<file path="config.mk">
export PLATFORM = ihp-sg13g2
export DESIGN_NAME = mult_control
export DESIGN_NICKNAME = d
export VERILOG_FILES = /design/src/rtl/mult_control.sv
export SDC_FILE = /design/constraint.sdc
export NUM_CORES = 1
export LEC_CHECK = 0
export BUFFER_PORTS_ARGS = -buffer_cell sg13g2_buf_4
export CAP_MARGIN = 15
export CORE_AREA = 18 18 81 84
export DETAILED_ROUTE_END_ITERATION = 10
export DIE_AREA = 0 0 99 102
export GPL_TIMING_DRIVEN = 0
export PLACE_DENSITY_LB_ADDON = 0.12
export RECOVER_POWER = 25
export SLEW_MARGIN = 0
export SYNTH_ARGS = -nofsm -noshare
export SYNTH_HDL_FRONTEND = slang
export SYNTH_SLANG_ARGS = --single-unit
</file>
<file path="constraint.sdc">
create_clock -name clk -period 2.6 [get_ports clk]
set_clock_uncertainty 0.15 [all_clocks]
set_input_delay 0.52 -clock clk [delete_from_list [all_inputs] [get_ports clk]]
set_output_delay 0.52 -clock clk [all_outputs]
set_load 0.01 [all_outputs]
</file>
<file path="src/rtl/mult_control.sv">
// -----------------------------------------------------------------------------
// mult_control
// Sequencing FSM for the sequential 8x8 multiplier. Drives the 16-bit
// accumulator's load enable / synchronous clear and the datapath's nibble and
// shift selects, stepping the four 4x4 partial products into the accumulator.
//
// Parameters:
//   DONE_CYCLES  cycles 'done' is held in CALC_DONE (legal 1..4)
//
// Ports:
//   clk        rising-edge clock (shared with the accumulator)
//   aclr_n     asynchronous active-low reset
//   start      start request, sampled on clk
//   input_sel  operand nibble select: 00 alo*blo, 01 ahi*blo, 10 alo*bhi, 11 ahi*bhi
//   shift_sel  partial-product shift: 00 <<0, 01 <<4, 10 <<8, 11 unused
//   clk_ena    accumulator load enable
//   sclr_n     accumulator synchronous clear, active-low
//   done       product valid on accumulator output
//   err        start seen while busy (only with MULT_CTRL_ERR_EN, else 0)
//   state_out  encoded state for debug display
//
// Build option:
//   MULT_CTRL_ERR_EN  enables the ERR state and the err output; when undefined
//                     a start during a product is ignored.
// -----------------------------------------------------------------------------
module mult_control #(
  parameter int DONE_CYCLES = 1
) (
  input  logic       clk,
  input  logic       aclr_n,
  input  logic       start,
  output logic [1:0] input_sel,
  output logic [1:0] shift_sel,
  output logic       clk_ena,
  output logic       sclr_n,
  output logic       done,
  output logic       err,
  output logic [2:0] state_out
);

  // Encodings are fixed: they are visible on state_out.
  typedef enum logic [2:0] {
    IDLE      = 3'd0,
    LSB       = 3'd1,
    MID       = 3'd2,
    MSB       = 3'd3,
`ifdef MULT_CTRL_ERR_EN
    ERR       = 3'd5,
`endif
    CALC_DONE = 3'd4
  } state_t;

  localparam logic [1:0] DONE_LAST = 2'(DONE_CYCLES - 1);

  state_t     state, state_nxt;
  logic [1:0] count, count_nxt;

  logic       ena_moore;
  logic       can_restart;
  logic       restart;

  always_ff @(posedge clk or negedge aclr_n) begin
    if (!aclr_n) begin
      state <= IDLE;
      count <= '0;
    end else begin
      state <= state_nxt;
      count <= count_nxt;
    end
  end

  always_comb begin
    state_nxt = state;
    count_nxt = count;
    case (state)
      IDLE: begin
        if (start) begin
          state_nxt = LSB;
          count_nxt = '0;
        end
      end
      LSB: begin
        state_nxt = MID;
        count_nxt = '0;
      end
      MID: begin
        // Two sub-steps share MID: the cross products ahi*blo and alo*bhi.
        if (count == 2'd0) begin
          count_nxt = 2'd1;
        end else begin
          state_nxt = MSB;
          count_nxt = '0;
        end
      end
      MSB: begin
        state_nxt = CALC_DONE;
        count_nxt = '0;
      end
      CALC_DONE: begin
        if (start) begin
          state_nxt = LSB;
          count_nxt = '0;
        end else if (count == DONE_LAST) begin
          state_nxt = IDLE;
          count_nxt = '0;
        end else begin
          count_nxt = count + 2'd1;
        end
      end
`ifdef MULT_CTRL_ERR_EN
      ERR: begin
        if (start) begin
          state_nxt = LSB;
          count_nxt = '0;
        end
      end
`endif
      default: begin
        state_nxt = IDLE;
        count_nxt = '0;
      end
    endcase

`ifdef MULT_CTRL_ERR_EN
    // A start while a product is in flight aborts it into ERR.
    if (start && (state == LSB || state == MID || state == MSB)) begin
      state_nxt = ERR;
      count_nxt = '0;
    end
`endif
  end

  always_comb begin
    input_sel   = '0;
    shift_sel   = '0;
    ena_moore   = 1'b0;
    done        = 1'b0;
    err         = 1'b0;
    can_restart = 1'b0;
    case (state)
      IDLE: begin
        can_restart = 1'b1;
      end
      LSB: begin
        ena_moore = 1'b1;
      end
      MID: begin
        ena_moore = 1'b1;
        shift_sel = 2'b01;
        input_sel = (count == 2'd0) ? 2'b01 : 2'b10;
      end
      MSB: begin
        ena_moore = 1'b1;
        shift_sel = 2'b10;
        input_sel = 2'b11;
      end
      CALC_DONE: begin
        done        = 1'b1;
        can_restart = 1'b1;
      end
`ifdef MULT_CTRL_ERR_EN
      ERR: begin
        err         = 1'b1;
        can_restart = 1'b1;
      end
`endif
      default: ;
    endcase

    // Mealy clear: a start in a restartable state clears the accumulator on
    // this same edge. Masked during reset so sclr_n reads 1 while aclr_n=0.
    restart = aclr_n & start & can_restart;
    clk_ena = ena_moore | restart;
    sclr_n  = ~restart;
  end

  assign state_out = state;

endmodule

</file>
==> Word-level counts from Yosys, hierarchy flattened <==
Cells that the tools add are included.
{ "totals": {"register_bits": 5, "out_inout_bits": 11, "word_cells": 35} }
{ "classes": {"n_addsub": 1, "n_eq_ne": 7, "mux": 16, "bitwise_logic": 4, "n_reduce_logical": 5} }
{ "ops": {"columns": ["cell", "count"], "rows": [
  ["$pmux 3 s5", 1],
  ["$mux 3", 4],
  ["$mux 2", 4],
  ["$pmux 2 s2", 2],
  ["$eq 3x2->1 const B", 2],
  ["$pmux 2 s3", 1],
  ["$mux 1", 4],
  ["$ne 2x2->1 const B", 2],
  ["$eq 3x1->1 const B", 1],
  ["$eq 3x3->1 const B", 1],
  ["$logic_not 3->1", 1],
  ["$ne 3x3->1 const B", 1],
  ["$reduce_and 3->1", 1],
  ["$reduce_or 3->1", 1],
  ["$add 2x1->2 const B", 1],
  ["$and 1x1->1", 2],
  ["$logic_not 2->1", 1],
  ["$reduce_or 2->1", 1],
  ["$not 1->1", 1],
  ["$or 1x1->1", 1]
]} }

==> Depth between registers and ports, before layout <==
Gate-level depths: netlist of the first run.
{ "depth": {"ltp_word": 5, "ltp_mapped": 3, "depth_no_buf": 3} }

==> Least setup slack after synthesis of the first run <==
No wires, ideal clock.
{ "synth_timing": {"path_type": "input to output", "startpoint": "in aclr_n", "endpoint": "out clk_ena", "arrival_time_ns": 0.738, "required_time_ns": 1.930, "path_slack_ns": 1.192, "path_stages": 2, "path_cell_list": "nand3_1 o21ai_1"} }
{ "synth_between": {"elab_chain_len": 3} }
{ "synth_lines": {"columns": ["element", "line", "rtl"], "rows": [
  ["start: declaration", "30", "input logic aclr_n,"],
  ["$and 1x1->1 (2 in a row)", "172", "restart = aclr_n & start & can_restart;"],
  ["$or 1x1->1", "173", "clk_ena = ena_moore | restart;"],
  ["end: declaration", "34", "output logic clk_ena,"]
]} }
No other way between the ends.

==> Worst setup path in the final report of the first run <==
Same ends and word-level chain as after synthesis.

==> results of run 1 <==
-- layer usage --
metal	share of wire	routed length (um)	track usage
Metal4	0	0	0
Metal3	0.49	679	0.0360
Metal2	0.51	699	0.0527
Metal5	0	0	0
-- through the flow --
step / hold WS, ns / std cells
2_1_floorplan: 0.167 / 39
3_3_place_gp: 0.206 / 51
3_5_place_dp: 0.203 / 52
4_1_cts: 0.220 / 56
5_1_grt: 0.244 / 56
6_report: 0.212 / 56
-- sequential cells by signal, indices dropped and copies added (netlist names) --
signal     flops
state_out      3
count          2
-- power groups by stage --
| stage | registers (mW) | clock network [mW] | logic [mW] |
|---|---|---|---|
| CTS | 0.172 | 0.0441 | 0.206 |
| detailed placement | 0.172 | 0 | 0.205 |
| global route | 0.175 | 0.0483 | 0.227 |
| floorplan | 0.166 | 0 | 0.101 |
| global placement | 0.172 | 0 | 0.203 |
| finish | 0.171 | 0.0427 | 0.202 |
-- final cells by class --
class,instances,area [um2],area share
plain buffers,3,29.0,0.0382
tie cells,1,7.26,0.00955
repair buffers,13,174,0.229
multi-input cells,28,261,0.344
inverters,2,10.9,0.0143
flip-flops and latches,5,245,0.322
clock buffers,3,27.2,0.0358
clock inverters,1,5.44,0.00716
-- logic make-up after synthesis --
family          after synthesis
flops                         5
compound gates                5
xor+xnor                      2
other cells                   1
buf+inv                       5
simple gates                 21
-- critical path: cells and delay by family --
kind / cells / cell delay [ns]
buffers and inverters: 2 / 0.27
and+or+nand+nor: 1 / 0.15
AOI/OAI and AO/OA: 1 / 0.07
-- cell usage in the layout (no fill, tap or decap), drive strengths merged --
cell	instances
buf	19
nand4	1
xnor2	1
nand3	1
dfrbpq	5
tielo	1
xor2	1
inv	3
or2	1
nor3	1
nand2b	2
nand2	2
nor4	2
a22oi	1
o21ai	2
and2	1
nor2	6
nor2b	4
a21oi	2
-- path summary, 6_finish.rpt --
kind | to | startpoint | cells after the start
max in group asynchronous | count[0] | aclr_n | 1
min reg2reg | count[0] | count[1] | 2
min | count[0] | count[1] | 2
max | clk_ena | aclr_n | 4
max reg2reg | count[0] | state_out[1] | 3
min in group asynchronous | state_out[2] | aclr_n | 1
==> flow_metrics.py, run 1 <==
metrics = {
    "timing": {
        "max-slew-margin-rel": 0.926,
        "tightestPinTransition_ns": 0.185,
        "fmax_ghz": 0.592,
        "fin_crit_ns": 1.69,
        "rsz0062_at_grt": "no",
        "tns_ns": 0,
        "hold_viol_final": 0,
        "drv_fanout": 0,
        "period_share": 0.650,
        "finalSetupViolCount": 0,
        "setup_ws_ns": 0.910,
        "maxSlewViolCount": 0,
    },
    "yosys": {
        "synth_comb_area_leader": "simple AND/OR/NAND/NOR gates",
        "synthFlopType": "dfrbpq_1",
        "synth_xor_area_frac": 0.0525,
        "yosys.area.top_type": "dfrbpq_1",
        "synth_cells": 39,
        "ys_ff_latch": 5,
        "synth_common_cells": "nor2_1, dfrbpq_1, nor2b_1",
        "synth.most_common_cell": "nor2_1",
        "synth-seq-area-share": 0.443,
        "syn_nets": 42,
        "synth-compound-area-share": 0.0852,
        "ys_types": 21,
        "yosys.area_share.simple": 0.334,
        "synth_warnings": 1,
        "netlist_area_um2": 553,
        "muxShareOfSynthArea": 0,
        "synth_area_leaders": "dfrbpq_1, nor2_1, nor2b_1",
        "syn_avg_cell_area_um2": 14.2,
        "yosys.area.top_type_share": 0.443,
    },
    "clock_network": {
        "clkSinkCount": 5,
        "clk_path_buf_depth": 2,
        "clkSlewWorstSetupHoldPaths_ns": 0.03,
        "cts_setup_buffers": 0,
        "cts.repair.resized": 0,
        "clock_latency_ns": 0.14,
        "cts.htree.levels": 1,
        "cts_tree": "built",
        "cts_root_buf": "buf_2",
        "cts_made_buffers": 3,
        "cts_hold_buf": 0,
    },
    "grt": {
        "grt_pass1_vias": 330,
        "grt_pass1_wl_um": 2250,
        "grt_remaining_overflow": 0,
        "antenna_found_initial": 0,
        "grt_use_total": 0.0218,
        "grt_max_degree": 9,
    },
    "die": {
        "rows": 17,
        "start_util": 0.138,
        "die_h_um": 102,
        "die_w_um": 99,
        "die_area_um2": 10100,
        "io-pin-count": 14,
        "core_area_um2": 4010,
        "n_tap_cell": 0,
    },
    "finish": {
        "nFillCells": 302,
        "n_antenna_cell": 0,
        "postLayoutCellArea_um2": 760,
        "synthToLayoutAreaGrowth_pct": 37.4,
        "nNetsFinal": 60,
        "drive_gt1_frac": 0.286,
        "utilization": 0.190,
    },
    "critical_path": {
        "path_class": "input port to output port",
        "critPathSlowestCell": "buf_1",
        "rrSetupSlack_ns": 1.63,
        "crit_chain": "buf_1, nand3_1, o21ai_1, buf_4",
        "cp_max_fo": 6,
        "slowest_delay_ns": 0.15,
        "end_kind": "output port",
        "start_kind": "input port",
        "required_ns": 1.93,
        "cp_data_arrival_time_ns": 1.02,
    },
    "pwr": {
        "cellInternalPower_uw": 282,
        "swShare": 0.321,
        "p_switching_uw": 133,
        "p_comb_frac": 0.487,
        "clock_power_share": 0.103,
        "power.leakage_nw": 204,
        "powerDensity_nw_per_um2": 547,
        "total_power_uw": 416,
        "power_frac_seq": 0.410,
        "ir_worst_vdd_uv": 2020,
    },
    "placement": {
        "place_area_um2": 735,
        "io_buffers": 12,
        "dpl.hpwl_um": 1020,
        "gp_congestion": 0.465,
        "place_ws_ns": 1.02,
    },
    "route": {
        "routed_wl_um": 1380,
        "antenna_left": 0,
        "vias_per_cell": 5.21,
        "vias": 292,
        "dr.first_iter.drc_count": 13,
        "drt_drc_violations_left": 0,
        "first_pass_iters": 2,
        "wire_per_inst_um": 24.6,
    },
    "hold_path": {
        "min_path_type": "flop to flop",
    },
    "job": {
        "drv_cap": 0,
    },
    "run_status": {
        "outcome": "complete, no violations",
    },
}
Power figures use the tool's default switching activity.
==> run 2: changes to the inputs <==
Clock period 2.6 ns to 1.4 ns, I/O delays scaled along.
==> run 2 against run 1 <==
Effect of this change: utilization increased by 0.45 points; largest cell class unchanged; clock-buffer cell count did not move; clock power rose by 85%; largest power group unchanged; via count grew 2.4%.
==> flow_metrics.py, run 2 (same netlist as run 1, synthesis figures left out) <==
metrics = {
    "grt": {
        "grt_pass1_wl_um": 2250,
        "grt_pass1_vias": 330,
        "grt_remaining_overflow": 0,
        "grt_use_total": 0.0218,
        "grt_max_degree": 9,
        "antenna_found_initial": 0,
    },
    "finish": {
        "synthToLayoutAreaGrowth_pct": 40.7,
        "nFillCells": 304,
        "most-common-layout-cells": "buf_4, nor2_1, buf_1",
        "nNetsFinal": 62,
        "n_antenna_cell": 0,
        "drive_gt1_frac": 0.310,
        "finalNonFillerCells": 58,
        "final_common_cell": "buf_4",
        "largest_reg_flops": 3,
    },
    "timing": {
        "rsz0062_at_grt": "no",
        "fin_crit_ns": 1.28,
        "drv_fanout": 0,
        "tightestPinTransition_ns": 0.183,
        "max-slew-margin-rel": 0.927,
        "finalSetupViolCount": 0,
        "period_share": 0.914,
        "hold_viol_final": 0,
        "maxSlewViolCount": 0,
        "fmax_ghz": 0.782,
        "tns_ns": 0,
    },
    "critical_path": {
        "slowest_delay_ns": 0.24,
        "required_ns": 0.97,
        "rrSetupSlack_ns": 0.44,
        "critical_path_buf_inv_count": 2,
        "start_kind": "flop",
        "end_kind": "output port",
        "r2r_start": "state_out[1]",
        "reg2regPathDepth": 4,
        "cp_data_arrival_time_ns": 0.85,
        "crit_chain": "nor2b_2, and2_1, buf_1, buf_4",
        "path_class": "flop to output port",
        "critPathSlowestCell": "dfrbpq_2",
        "rr_endpoint": "count[0]",
        "cp_max_fo": 8,
        "crit_family": "simple AND/OR/NAND/NOR gates",
    },
    "pwr": {
        "powerDensity_nw_per_um2": 1020,
        "p_switching_uw": 252,
        "power.leakage_nw": 203,
        "swShare": 0.318,
        "p_comb_frac": 0.495,
        "ir_worst_vdd_uv": 4160,
        "cellInternalPower_uw": 539,
        "clock_power_share": 0.100,
        "power_frac_seq": 0.405,
    },
    "clock_network": {
        "cts_made_buffers": 3,
        "cts.htree.levels": 1,
        "clkSlewWorstSetupHoldPaths_ns": 0.04,
        "cts_hold_buf": 0,
        "cts_tree": "built",
        "clk_path_buf_depth": 2,
        "cts_root_buf": "buf_2",
        "clock_latency_ns": 0.14,
        "clkSinkCount": 5,
    },
    "route": {
        "antenna_left": 0,
        "first_pass_iters": 2,
        "dr.first_iter.drc_count": 8,
        "drt_drc_violations_left": 0,
        "vias": 299,
        "routed_wl_um": 1360,
        "wire_per_inst_um": 23.4,
        "vias_per_cell": 5.16,
    },
    "die": {
        "n_tap_cell": 0,
        "die_area_um2": 10100,
        "core_area_um2": 4010,
        "start_util": 0.138,
        "die_h_um": 102,
        "io-pin-count": 14,
        "rows": 17,
        "die_w_um": 99,
    },
    "placement": {
        "gp_congestion": 0.465,
        "dp_cells": 52,
        "io_buffers": 12,
        "dpl.hpwl_um": 1020,
    },
    "hold_path": {
        "min_to": "count[1]",
        "min_path_type": "input port to flop",
        "whs_path_depth": 2,
        "min_from": "start",
    },
    "run_status": {
        "outcome": "complete, no violations",
    },
    "job": {
        "drv_cap": 0,
    },
}
==> run 2: how the worst max path moves through the flow <==
stage	startpoint	to	slack [ns]	cells after the start
floorplan	state_out[1]	shift_sel[1]	0.36	3
CTS	state_out[1]	shift_sel[1]	0.006	4
detailed placement	state_out[1]	shift_sel[1]	0.19	4
finish	state_out[1]	shift_sel[1]	0.12	4
global route	state_out[1]	shift_sel[1]	0.05	4
global placement	state_out[1]	shift_sel[1]	0.18	4
==> run 2: cell type report <==
cell class,instances,area [um2],area share
Multi-Input combinational cell,28,261,0.336
Sequential cell,5,247,0.317
Timing Repair Buffer,15,191,0.245
Buffer,3,29.0,0.0373
Clock buffer,3,27.2,0.0350
Inverter,2,10.9,0.0140
Tie cell,1,7.26,0.00932
Clock inverter,1,5.44,0.00699
==> run 2: power groups by stage <==
stage	Clock [mW]	Sequential, mW	Combinational (mW)
global placement	0	0.320	0.378
floorplan	0	0.309	0.188
global route	0.0897	0.327	0.438
CTS	0.0818	0.319	0.383
detailed placement	0	0.319	0.380
finish	0.0792	0.320	0.391
==> run 2: what timing repair did <==
item	CTS	global route
setup buffers	0	2
gates resized for setup	0	2
endpoints found under the setup margin	0	2
==> run 2: stage by stage <==
step                setup WS [ns]   util  hold slack [ns]  cell area [um2]  power (mW)
finish                      0.121  0.194            0.157              778       0.790
global placement            0.184  0.181            0.206              728       0.697
CTS                       0.00583  0.191            0.156              767       0.784
floorplan                   0.358      -            0.167              553       0.497
global route               0.0479  0.194            0.160              778       0.855
detailed placement          0.190  0.183            0.203              735       0.699
==> run 2: metal layers <==
layer / global-route usage / vias up / wire (um) / part of all wire
Metal4: 0 / 0 / 0 / 0
Metal1: - / 168 / - / -
Metal2: 0.0527 / 131 / 688 / 0.51
Metal5: 0 / - / 0 / 0
Metal3: 0.0360 / 0 / 670 / 0.49
